$ cat config.mk
export PLATFORM = asap7
export DESIGN_NAME = mux_select_sequencer
export DESIGN_NICKNAME = d
export VERILOG_FILES = /design/src/rtl/mux_seq_pkg.sv /design/src/rtl/mux_select_sequencer.sv
export SDC_FILE = /design/constraint.sdc
export NUM_CORES = 1
export LEC_CHECK = 0
export BUFFER_PORTS_ARGS = -buffer_cell BUFx2_ASAP7_75t_R
export CORE_AREA = 1 1 5.1 5.3
export CORNER = TC
export CTS_BUF_LIST = BUFx8_ASAP7_75t_R
export CTS_CLUSTER_SIZE = 10
export DETAILED_ROUTE_END_ITERATION = 10
export DIE_AREA = 0 0 6.1 6.3
export GPL_TIMING_DRIVEN = 0
export PLACE_DENSITY_LB_ADDON = 0.1
export SLEW_MARGIN = 20
export SYNTH_ARGS = -nofsm -noshare
export SYNTH_HDL_FRONTEND = slang
export SYNTH_SLANG_ARGS = --single-unit
$ cat constraint.sdc
# times in ps, capacitances in fF
create_clock -name clk -period 260 [get_ports clk]
set_input_delay 0 -clock clk [delete_from_list [all_inputs] [get_ports clk]]
set_output_delay 0 -clock clk [all_outputs]
set_load 5 [all_outputs]
$ cat src/rtl/mux_seq_pkg.sv
// Shared types and index helpers for the 4:1 mux select sequencer.
// Selector ordering is folded into first/last/step helpers so the FSM stays order-agnostic.
package mux_seq_pkg;

    localparam int NUM_LINES = 4;
    localparam int SEL_W     = 2;

    typedef enum logic {
        IDLE = 1'b0,
        SEND = 1'b1
    } state_t;

    function automatic logic [SEL_W-1:0] first_index(input bit msb_first);
        return msb_first ? SEL_W'(NUM_LINES - 1) : '0;
    endfunction

    function automatic logic [SEL_W-1:0] last_index(input bit msb_first);
        return msb_first ? '0 : SEL_W'(NUM_LINES - 1);
    endfunction

    // Only called before the last index, so the 2-bit step never wraps inside a word.
    function automatic logic [SEL_W-1:0] step_index(input logic [SEL_W-1:0] sel,
                                                    input bit msb_first);
        return msb_first ? sel - SEL_W'(1) : sel + SEL_W'(1);
    endfunction

endpackage

$ cat src/rtl/mux_select_sequencer.sv
// Holds a 4-bit word on the mux data lines and walks the selector through every position,
// one position per consumed bit, with back-to-back reload on the final bit.
module mux_select_sequencer
    import mux_seq_pkg::*;
#(
    parameter bit MSB_FIRST = 1'b0
) (
    input  logic                 clk,
    input  logic                 reset_n,
    input  logic [NUM_LINES-1:0] word_in,
    input  logic                 word_valid,
    output logic                 word_ready,
    input  logic                 bit_ready,
    input  logic                 abort,
    output logic [NUM_LINES-1:0] input_lines,
    output logic [SEL_W-1:0]     selector_bits,
    output logic                 bit_valid,
    output logic                 last_bit,
    output logic                 busy
);

    // Handshakes: a word transfers on any rising edge where word_valid && word_ready;
    // a bit is consumed on any rising edge where bit_valid && bit_ready. Both ready
    // signals are combinational and abort masks word_ready in every state.

    localparam logic [SEL_W-1:0] FIRST_IDX = first_index(MSB_FIRST);
    localparam logic [SEL_W-1:0] LAST_IDX  = last_index(MSB_FIRST);

    state_t                 state, state_nxt;
    logic [SEL_W-1:0]       sel_q, sel_nxt;
    logic [NUM_LINES-1:0]   lines_q, lines_nxt;
    logic                   accept;
    logic                   consume;

    always_ff @(posedge clk or negedge reset_n) begin
        if (!reset_n) begin
            state   <= IDLE;
            sel_q   <= '0;
            lines_q <= '0;
        end else begin
            state   <= state_nxt;
            sel_q   <= sel_nxt;
            lines_q <= lines_nxt;
        end
    end

    always_comb begin
        state_nxt  = state;
        sel_nxt    = sel_q;
        lines_nxt  = lines_q;
        word_ready = 1'b0;
        bit_valid  = 1'b0;
        last_bit   = 1'b0;
        busy       = 1'b0;

        case (state)
            IDLE: begin
                word_ready = !abort;
            end
            SEND: begin
                bit_valid  = 1'b1;
                busy       = 1'b1;
                last_bit   = (sel_q == LAST_IDX);
                word_ready = last_bit && bit_ready && !abort;
            end
            default: begin
                state_nxt = IDLE;
            end
        endcase

        accept  = word_valid && word_ready;
        consume = bit_valid && bit_ready;

        // Abort wins over everything; the held word stays on the lines.
        if (abort) begin
            state_nxt = IDLE;
            sel_nxt   = '0;
        end else if (accept) begin
            state_nxt = SEND;
            sel_nxt   = FIRST_IDX;
            lines_nxt = word_in;
        end else if (consume) begin
            if (last_bit) begin
                state_nxt = IDLE;
                sel_nxt   = '0;
            end else begin
                sel_nxt = step_index(sel_q, MSB_FIRST);
            end
        end
    end

    assign input_lines   = lines_q;
    assign selector_bits = sel_q;

endmodule
==> results.yml, run 1 <==
run_status:
  status: "finished, final reports clean"
worst_setup_path:
  worst_setup_path_end_kind: "output port"
  critPathKind: "flip-flop to output port"
  slowest_delay_ps: 82
  critPathArrivalTime_ps: 218
  critPathSlowestCell: "DFFASRHQNx1"
  path_max_fanout: 6
  r2r-end: "selector_bits[0]$_DFFE_PN0P_"
  cp_top_family: "flip-flops"
  required_ps: 260
  worstPathCellList: "INVx4 > AO32x1 > BUFx6f > BUFx2"
  critPathLaunchType: "flip-flop"
  r2r_cells: 5
  endpoint: "word_ready"
  startpoint: "selector_bits[0]$_DFFE_PN0P_"
  crit_buf_inv: 3
  rr_startpoint: "selector_bits[0]$_DFFE_PN0P_"
  r2r_setup_slack_ps: 50
  cp.depth: 4
grt:
  grt_pass1_wl_um: 190
  grt_pass1_vias: 493
  m2_usage: 0.0722
  grt_util_m3: 0.0700
  gr-usage-all-layers: 0.0403
  grt_busiest_layer: "M2"
  grt-ovfl-total: 0
  grt_max_degree: 8
  grtUsagem4: 0.0287
sta:
  finalCritPeriodShare: 0.838
  worst_pin_slew_ps: 64.5
  hold_violations: 0
  fin_setup_tns_ps: 0
  finClkSkew_ps: 0.776
  max_freq_mhz: 4590
  post-route-min-period_ps: 218
  max_slew_margin: 0.799
  rsz0062_at_grt: "false"
  finalSetupViolations: 0
  finalMaxSlewViolations: 0
synth:
  synth_compound_area_frac: 0.212
  synth_comb_area_leader: "compound AO/OA/AOI/OAI gates"
  avgSynthCellArea_um2: 0.138
  synth-xor-area-share: 0.0284
  synth_area_um2: 5.64
  ys_seq_elements: 7
  syn_inst: 41
  synth.distinct_cells: 19
  synth_area_leaders: "DFFASRHQNx1 47%, INVx1 7.0%, AO21x1 6.2%, OA21x2 5.4%, AND2x2 4.7%"
  synth_top_area_frac: 0.470
  yosysTopAreaCell: "DFFASRHQNx1"
  yosysWarningCount: 1
  synthSimpleGateAreaFrac: 0.158
  synthAdderAreaFrac: 0
  ys_seq_area_frac: 0.470
power_and_ir_drop:
  p_leak_nw: 6.91
  peakVddDrop_mv: 3.60
  internal-power_uw: 85.1
  switching_share: 0.282
  seqPwrFrac: 0.268
  clkPwrFrac: 0.445
  power.switching_uw: 33.5
  powerDensity_mw_per_mm2: 12500
  pwr-share-comb: 0.287
routing:
  drc: 0
  ant_nets: 0
  vias_per_cell: 4.53
  detail_route.wl_per_cell_um: 1.05
  routed_wl_um: 116
  drtIter0Drc: 0
  vias: 498
  drtPass1Iterations: 1
clock_network:
  clockBufferDepth: 2
  cts_buffers: 3
  root_buffer: "BUFx8"
  htree_num_levels: 1
  clock_sinks: 7
  cts_tree: "built"
  clock_latency_ps: 41
  cts.repair.resized: 0
  clkSlewWorstSetupHoldPaths_ps: 10
final_layout:
  area_growth_pct: 67.7
  drive_above_1_share: 0.588
  fin_cells: 110
  antenna_cells: 0
  nNetsFinal: 90
die:
  num_rows: 15
  start_util: 0.344
  core_um2: 16.4
  boundaryPins: 19
  dieArea_um2: 38.4
  die_h_um: 6.30
  die_w_um: 6.10
min_path:
  hold_path.class: "input pin to flip-flop"
place:
  hpwl_um: 89.6
  port_buffers: 18
  dp_cells: 95
  gp_congestion: 0.471
run:
  cap_violations: 0
## flip-flops by register name, indices dropped and copies added, names as in the netlist
signal         cells
input_lines        4
state              1
selector_bits      2
## worst min-delay path by stage
stage | startpoint | to | slack [ps] | cells after the start
final | word_valid | selector_bits[0]$_DFFE_PN0P_ | 0.4 | 3
after global placement | reset_n | state$_DFFE_PN0P_ | -0.6 | 1
after floorplan | reset_n | input_lines[0]$_DFFE_PN0P_ | -21 | 0
after global routing | word_in[1] | input_lines[1]$_DFFE_PN0P_ | 0.2 | 3
after detailed placement | reset_n | state$_DFFE_PN0P_ | -0.6 | 1
after CTS | word_valid | selector_bits[0]$_DFFE_PN0P_ | 0.3 | 3
## cell usage in the layout (no fill, tap or decap)
cell type and instances:
AND2x2 3, AND3x2 1, AO21x1 4, AO221x2 1, AO22x2 1, AO32x1 1, AOI21x1 1, BUFx2 30
BUFx6f 1, BUFx8 3, DFFASRHQNx1 7, INVx1 10, INVx4 1, NAND2x2 1, NOR2x1 1, OA21x2 3
OR3x1 2, OR4x2 1, TIEHIx1 7, XNOR2x2 1
## worst register-to-register path, stage delays in order (launching register included)
cell and delay (ps):
DFFASRHQNx1 80, INVx4 14, AO32x1 32, BUFx6f 22, NAND2x2 15, AND3x2 31
## power groups by stage
stage / Combinational (mW) / Sequential [mW] / Clock [mW]
after floorplan: 0.0222 / 0.0320 / 0
after global placement: 0.0316 / 0.0322 / 0
after detailed placement: 0.0317 / 0.0323 / 0
after CTS: 0.0343 / 0.0319 / 0.0534
after global routing: 0.0353 / 0.0320 / 0.0551
final: 0.0340 / 0.0318 / 0.0527
## cell usage after synthesis
cell type,count
AND3x2,1
NAND2x2,1
OR3x1,2
TIEHIx1,1
AND2x2,3
BUFx6f,1
AO22x2,1
INVx4,1
AO21x1,4
AO32x1,1
BUFx2,1
NOR2x1,1
OR4x2,1
AO221x2,1
AOI21x1,1
DFFASRHQNx1,7
XNOR2x2,1
INVx1,9
OA21x2,3
## layer usage
metal  wire, um  vias to the layer above
M1            -                      201
M2           37                      243
M3           51                       36
M4           15                       18
M5           11                        0
M6            0                        0
M7            0                        -
## layout make-up
class,count,area (um2)
Clock inverter,1,0.0437
Multi-Input combinational cell,21,2.25
Timing Repair Buffer,29,2.11
Inverter,10,0.481
Clock buffer,3,0.525
Fill cell,95,6.94
Tie cell,7,0.306
Sequential cell,7,2.65
Buffer,2,0.219
Tap cell,30,0.875
## metrics by stage
stage / area, um2 / util / setup WS (ps) / hold slack [ps] / total power, mW
3_3_place_gp: 8.09 / 0.493 / 49.7 / -0.638 / 0.0639
6_report: 9.46 / 0.577 / 42.1 / 0.373 / 0.119
5_1_grt: 9.46 / 0.577 / 37.6 / 0.220 / 0.122
3_5_place_dp: 8.09 / 0.493 / 50.2 / -0.617 / 0.0639
4_1_cts: 9.46 / 0.577 / 42.1 / 0.259 / 0.120
2_1_floorplan: 5.90 / - / 44.9 / -21.2 / 0.0542
## cells by family after synthesis
| logic type | count (synthesis) |
|---|---|
| buf+inv | 12 |
| compound gates | 11 |
| simple gates | 9 |
| flops | 7 |
| xor+xnor | 1 |
| other cells | 1 |
## repair_timing
item | in CTS | in global routing
hold endpoints to repair | 14 | 0
setup buffers | 0 | 0
hold buffers | 11 | 0
(Power assumes the default switching activity.)
==> inputs of run 2 (changes only) <==
==> constraint.sdc (replaced) <==
# times in ps, capacitances in fF
create_clock -name clk -period 185 [get_ports clk]
set_input_delay 0 -clock clk [delete_from_list [all_inputs] [get_ports clk]]
set_output_delay 0 -clock clk [all_outputs]
set_load 5 [all_outputs]
==> run 2 against run 1 <==
The run now ends with setup timing unresolved; register-to-register slack got worse by 65 ps; core utilization increased by 6.6 points; largest cell class is now non-clock buffers; first-iteration DRC count increased by 5; clock power increased by 43%; via count increased by 8.8%; flip-flop and latch count unchanged; clock-buffer cell count unchanged; die area unchanged; sequential share of layout area decreased by 2.9 points.
==> results.yml, run 2 (same netlist as run 1, synthesis figures left out) <==
run_status:
  status: "finished, violations left"
  violations: "setup timing"
final_layout:
  antenna_cells: 0
  drive_above_1_share: 0.655
  area_growth_pct: 86.8
  nNetsFinal: 97
  utilization: 0.643
  fin_cells: 117
  most-common-layout-cells: "27 x BUFx2, 7 x INVx1, 7 x DFFASRHQNx1, 7 x TIEHIx1, 6 x BUFx6f"
  final_common_cell: "BUFx2"
  stdcell_area_um2: 10.5
  largest_reg_flops: 4
  fillers: 91
place:
  pre_cts_slack_ps: -25.7
  dp_cells: 95
  gp_congestion: 0.483
  hpwl_um: 97.8
  dpl_cell_area_um2: 8.09
  port_buffers: 18
routing:
  ant_nets: 0
  drtPass1Iterations: 2
  detail_route.wl_per_cell_um: 1.12
  routed_wl_um: 131
  drc: 0
  vias: 542
  vias_per_cell: 4.63
  drtIter0Drc: 5
clock_network:
  htree_num_levels: 1
  root_buffer: "BUFx8"
  cts_tree: "built"
  clock_latency_ps: 41
  clock_sinks: 7
  cts_buffers: 3
  clkSlewWorstSetupHoldPaths_ps: 10
  clockBufferDepth: 2
die:
  core_um2: 16.4
  die_w_um: 6.10
  start_util: 0.344
  die_h_um: 6.30
  num_rows: 15
  dieArea_um2: 38.4
  boundaryPins: 19
min_path:
  hold_path.class: "input pin to flip-flop"
  min_to: "selector_bits[0]$_DFFE_PN0P_"
  holdCritStartpoint: "word_valid"
  hold_path_depth: 3
grt:
  grt_pass1_wl_um: 220
  grt_busiest_layer: "M2"
  grt_max_degree: 8
  grtUsagem4: 0.0333
  m2_usage: 0.0913
  grt_util_m3: 0.0838
  grt_pass1_vias: 554
  grt-ovfl-total: 0
  gr-usage-all-layers: 0.0465
worst_setup_path:
  required_ps: 185
  cp_common_cell: "BUFx6f"
  slowest_delay_ps: 71
  path_max_fanout: 6
  rr_startpoint: "state$_DFFE_PN0P_"
  critPathLaunchType: "flip-flop"
  cp_top_family: "flip-flops"
  r2r_setup_slack_ps: -15
  crit_buf_inv: 2
  critPathArrivalTime_ps: 200
  critPathKind: "flip-flop to output port"
  r2r_cells: 4
  r2r-end: "selector_bits[0]$_DFFE_PN0P_"
  critPathSlowestCell: "DFFASRHQNx1"
  worstPathCellList: "AO32x1 > BUFx6f > BUFx6f"
  worst_setup_path_end_kind: "output port"
run:
  cap_violations: 0
power_and_ir_drop:
  power.switching_uw: 49.6
  internal-power_uw: 125
  seqPwrFrac: 0.255
  p_leak_nw: 9.11
  peakVddDrop_mv: 4.95
  pwr-share-comb: 0.313
  p_total_uw: 174
  clkPwrFrac: 0.432
  powerDensity_mw_per_mm2: 16500
  switching_share: 0.285
sta:
  hold_ws_ps: 1.01
  post-route-min-period_ps: 200
  rsz0062_at_grt: "true"
  finalSetupViolations: 9
  max_slew_margin: 0.840
  timing.final.ws_setup_ps: -15.2
  finalCritPeriodShare: 1.08
  max_freq_mhz: 4990
  finalMaxSlewViolations: 0
  hold_violations: 0
  worst_pin_slew_ps: 51.2
  fin_setup_tns_ps: -87.0
  finClkSkew_ps: 0.890
[run 2: area by class of cell]
| cell class | instances | area (um2) | share of cell area |
|---|---|---|---|
| buffer | 2 | 0.292 | 0.0277 |
| clock buffer | 3 | 0.525 | 0.0498 |
| clock inverter | 1 | 0.0583 | 0.00553 |
| inverter | 10 | 0.539 | 0.0512 |
| multi-input combinational | 21 | 2.30 | 0.219 |
| sequential | 7 | 2.65 | 0.252 |
| tap | 30 | 0.875 | 0.0830 |
| tie | 7 | 0.306 | 0.0290 |
| timing repair buffer | 36 | 2.99 | 0.284 |
[run 2: tightest hold or removal path: cells and delay by family]
kind / cells / cell delay [ps]
buffers and inverters: 1 / 22
AND/OR/NAND/NOR: 2 / 33
[run 2: timing repair]
| item | 4_1_cts | 5_1_grt |
|---|---|---|
| endpoints found under the setup margin | 8 | 11 |
| setup buffers | 4 | 1 |
| endpoints found under the hold margin | 14 | 0 |
| resized for setup | 6 | 13 |
| pin swaps | 7 | 3 |
| hold buffers | 13 | 0 |
[run 2: worst max-delay path by stage]
stage | start | endpoint | slack (ps) | depth (start not counted)
3_3_place_gp | selector_bits[0]$_DFFE_PN0P_ | selector_bits[0]$_DFFE_PN0P_ | -27 | 5
6_report | state$_DFFE_PN0P_ | word_ready | -15 | 3
5_1_grt | state$_DFFE_PN0P_ | selector_bits[0]$_DFFE_PN0P_ | -20 | 4
3_5_place_dp | selector_bits[1]$_DFFE_PN0P_ | selector_bits[0]$_DFFE_PN0P_ | -26 | 5
4_1_cts | selector_bits[0]$_DFFE_PN0P_ | selector_bits[0]$_DFFE_PN0P_ | -16 | 5
2_1_floorplan | selector_bits[0]$_DFFE_PN0P_ | selector_bits[0]$_DFFE_PN0P_ | -30 | 5
[run 2: metal layers]
layer | vias up | wire length [um]
M2 | 281 | 44
M1 | 215 | -
M6 | 0 | 0
M7 | - | 0
M3 | 32 | 66
M5 | 0 | 5
M4 | 14 | 14
[run 2: power groups by stage]
stage	Sequential (mW)	Clock (mW)	Combinational [mW]
floorplan	0.0450	0	0.0313
global placement	0.0454	0	0.0444
detailed placement	0.0454	0	0.0446
CTS	0.0445	0.0761	0.0518
global route	0.0446	0.0779	0.0568
finish	0.0444	0.0753	0.0546
==> inputs of run 3 (changes only) <==
--- a/config.mk
+++ b/config.mk
@@ -6,12 +6,12 @@
 export NUM_CORES = 1
 export LEC_CHECK = 0
 export BUFFER_PORTS_ARGS = -buffer_cell BUFx2_ASAP7_75t_R
-export CORE_AREA = 1 1 5.1 5.3
+export CORE_MARGIN = 1
+export CORE_UTILIZATION = 25
 export CORNER = TC
 export CTS_BUF_LIST = BUFx8_ASAP7_75t_R
 export CTS_CLUSTER_SIZE = 10
 export DETAILED_ROUTE_END_ITERATION = 10
-export DIE_AREA = 0 0 6.1 6.3
 export GPL_TIMING_DRIVEN = 0
 export PLACE_DENSITY_LB_ADDON = 0.1
 export SLEW_MARGIN = 20
==> run 3 against run 2 <==
Worst setup slack worse by 3.8 ps; largest cell class unchanged; highest routed layer unchanged; design area rose by 1.7%; hold slack worse by 0.70 ps; maximum frequency down 1.8%; first-iteration DRC count increased by 120%; cell count rose by 4.3%; clock skew shrank 0.35 ps; die area is 19% higher; sequential power about the same; the flow still finishes with violations (setup timing).
==> results.yml, run 3 (same netlist as run 1, synthesis figures left out) <==
run_status:
  status: "finished, violations left"
  violations: "setup timing"
final_layout:
  nNetsFinal: 98
  area_growth_pct: 89.9
  antenna_cells: 0
  stdcell_area_um2: 10.7
  most-common-layout-cells: "26 x BUFx2, 9 x INVx1, 8 x BUFx3, 7 x DFFASRHQNx1, 7 x TIEHIx1"
  multi_input_area_um2: 2.25
  fin_cells: 122
  drive_above_1_share: 0.636
  final_common_cell: "BUFx2"
  final-seq-area_um2: 2.65
  fillers: 146
  largest_reg_flops: 4
clock_network:
  htree_num_levels: 1
  clkSlewWorstSetupHoldPaths_ps: 10
  root_buffer: "BUFx8"
  cts_buffers: 3
  clockBufferDepth: 2
  clock_sinks: 7
  clock_latency_ps: 41
  cts_tree: "built"
die:
  die_h_um: 6.75
  die_w_um: 6.75
  boundaryPins: 19
  start_util: 0.262
  core_um2: 21.6
  dieArea_um2: 45.6
  num_rows: 17
worst_setup_path:
  r2r_setup_slack_ps: -15
  required_ps: 185
  path_max_fanout: 3
  worst_setup_path_end_kind: "output port"
  critPathKind: "flip-flop to output port"
  critPathLaunchType: "flip-flop"
  critPathArrivalTime_ps: 204
power_and_ir_drop:
  seqPwrFrac: 0.253
  power.switching_uw: 48.6
  p_total_uw: 175
  switching_share: 0.277
  internal-power_uw: 126
  powerDensity_mw_per_mm2: 16300
  pwr-share-comb: 0.326
  peakVddDrop_mv: 6.06
  p_leak_nw: 9.11
  clkPwrFrac: 0.421
sta:
  post-route-min-period_ps: 204
  max_freq_mhz: 4900
  finalSetupViolations: 9
  worst_pin_slew_ps: 50.8
  hold_ws_ps: 0.308
  finalCritPeriodShare: 1.10
  max_slew_margin: 0.841
  fin_setup_tns_ps: -102
  timing.final.ws_setup_ps: -19.0
  rsz0062_at_grt: "true"
  finalMaxSlewViolations: 0
  finClkSkew_ps: 0.542
  hold_violations: 0
place:
  gp_congestion: 0.478
  hpwl_um: 94.6
  dp_cells: 99
  port_buffers: 18
  dpl_cell_area_um2: 8.21
routing:
  drc: 0
  drtIter0Drc: 11
  detail_route.wl_per_cell_um: 1.05
  routed_wl_um: 128
  ant_nets: 0
  vias_per_cell: 4.41
  drtPass1Iterations: 2
  vias: 538
grt:
  grt_pass1_wl_um: 213
  grt_pass1_vias: 532
  grt_max_degree: 8
  grt-ovfl-total: 0
  gr-usage-all-layers: 0.0399
min_path:
  hold_path.class: "input pin to flip-flop"
run:
  cap_violations: 0
[run 3: cell types whose count changed in the layout (fill, tap and decap cells not counted)]
cell / before / now
BUFx3: 5 / 8
BUFx6f: 6 / 4
INVx1: 7 / 9
AND2x2: 2 / 3
AND2x4: 1 / 0
BUFx12f: 0 / 1
BUFx2: 27 / 26
INVx2: 1 / 0
INVx3: 2 / 1
[run 3: power by group through the flow]
| stage | logic (mW) | registers (mW) | clock network [mW] |
|---|---|---|---|
| global placement | 0.0447 | 0.0455 | 0 |
| detailed placement | 0.0447 | 0.0454 | 0 |
| finish | 0.0570 | 0.0443 | 0.0738 |
| floorplan | 0.0313 | 0.0450 | 0 |
| global route | 0.0596 | 0.0446 | 0.0768 |
| CTS | 0.0520 | 0.0444 | 0.0751 |
[run 3: path summary, 6_finish.rpt]
| kind | from | to | depth (start not counted) |
|---|---|---|---|
| worst min register to register | input_lines[2]$_DFFE_PN0P_ | input_lines[2]$_DFFE_PN0P_ | 2 |
| min in group asynchronous | reset_n | input_lines[2]$_DFFE_PN0P_ | 4 |
| max in group asynchronous | reset_n | selector_bits[0]$_DFFE_PN0P_ | 4 |
| worst max-delay path | selector_bits[0]$_DFFE_PN0P_ | last_bit | 4 |
| worst min-delay path | word_in[0] | input_lines[0]$_DFFE_PN0P_ | 3 |
| worst max register to register | selector_bits[0]$_DFFE_PN0P_ | selector_bits[0]$_DFFE_PN0P_ | 5 |
[run 3: cell type report]
class | instances | area share
plain buffers | 2 | 0.0272
clock inverters | 1 | 0.00408
flip-flops and latches | 7 | 0.248
clock buffers | 3 | 0.0490
tie cells | 7 | 0.0286
well taps | 34 | 0.0925
repair buffers | 37 | 0.294
inverters | 10 | 0.0476
multi-input cells | 21 | 0.210
[run 3: layer usage]
layer  up-vias  GRT usage  share of wire  wire, um
M1         217          -              -         -
M6           0          0              0         0
M5           0     0.0266          0.063         8
M3          39     0.0696           0.41        53
M7           -          0              0         0
M2         270     0.0904           0.42        54
M4          12     0.0115          0.094        12
[run 3: what timing repair did]
| action | in CTS | in global routing |
|---|---|---|
| hold buffers | 12 | 0 |
| pin swaps | 1 | 1 |
| endpoints found under the setup margin | 8 | 10 |
| endpoints found under the hold margin | 14 | 0 |
| resized for setup | 2 | 13 |
| cloned | 0 | 0 |
| setup buffers | 5 | 2 |
[run 3: stage by stage]
step / utilization / setup WS [ps]
3_5_place_dp: 0.381 / -27.0
5_1_grt: 0.497 / -23.7
3_3_place_gp: 0.381 / -28.6
4_1_cts: 0.469 / -19.8
6_report: 0.497 / -19.0
2_1_floorplan: - / -30.1
[run 3: critical path: stages, from the launching register on]
cell,delay [ps]
DFFASRHQNx1,74
BUFx3,30
OR3x1,27
INVx1,9
BUFx3,23
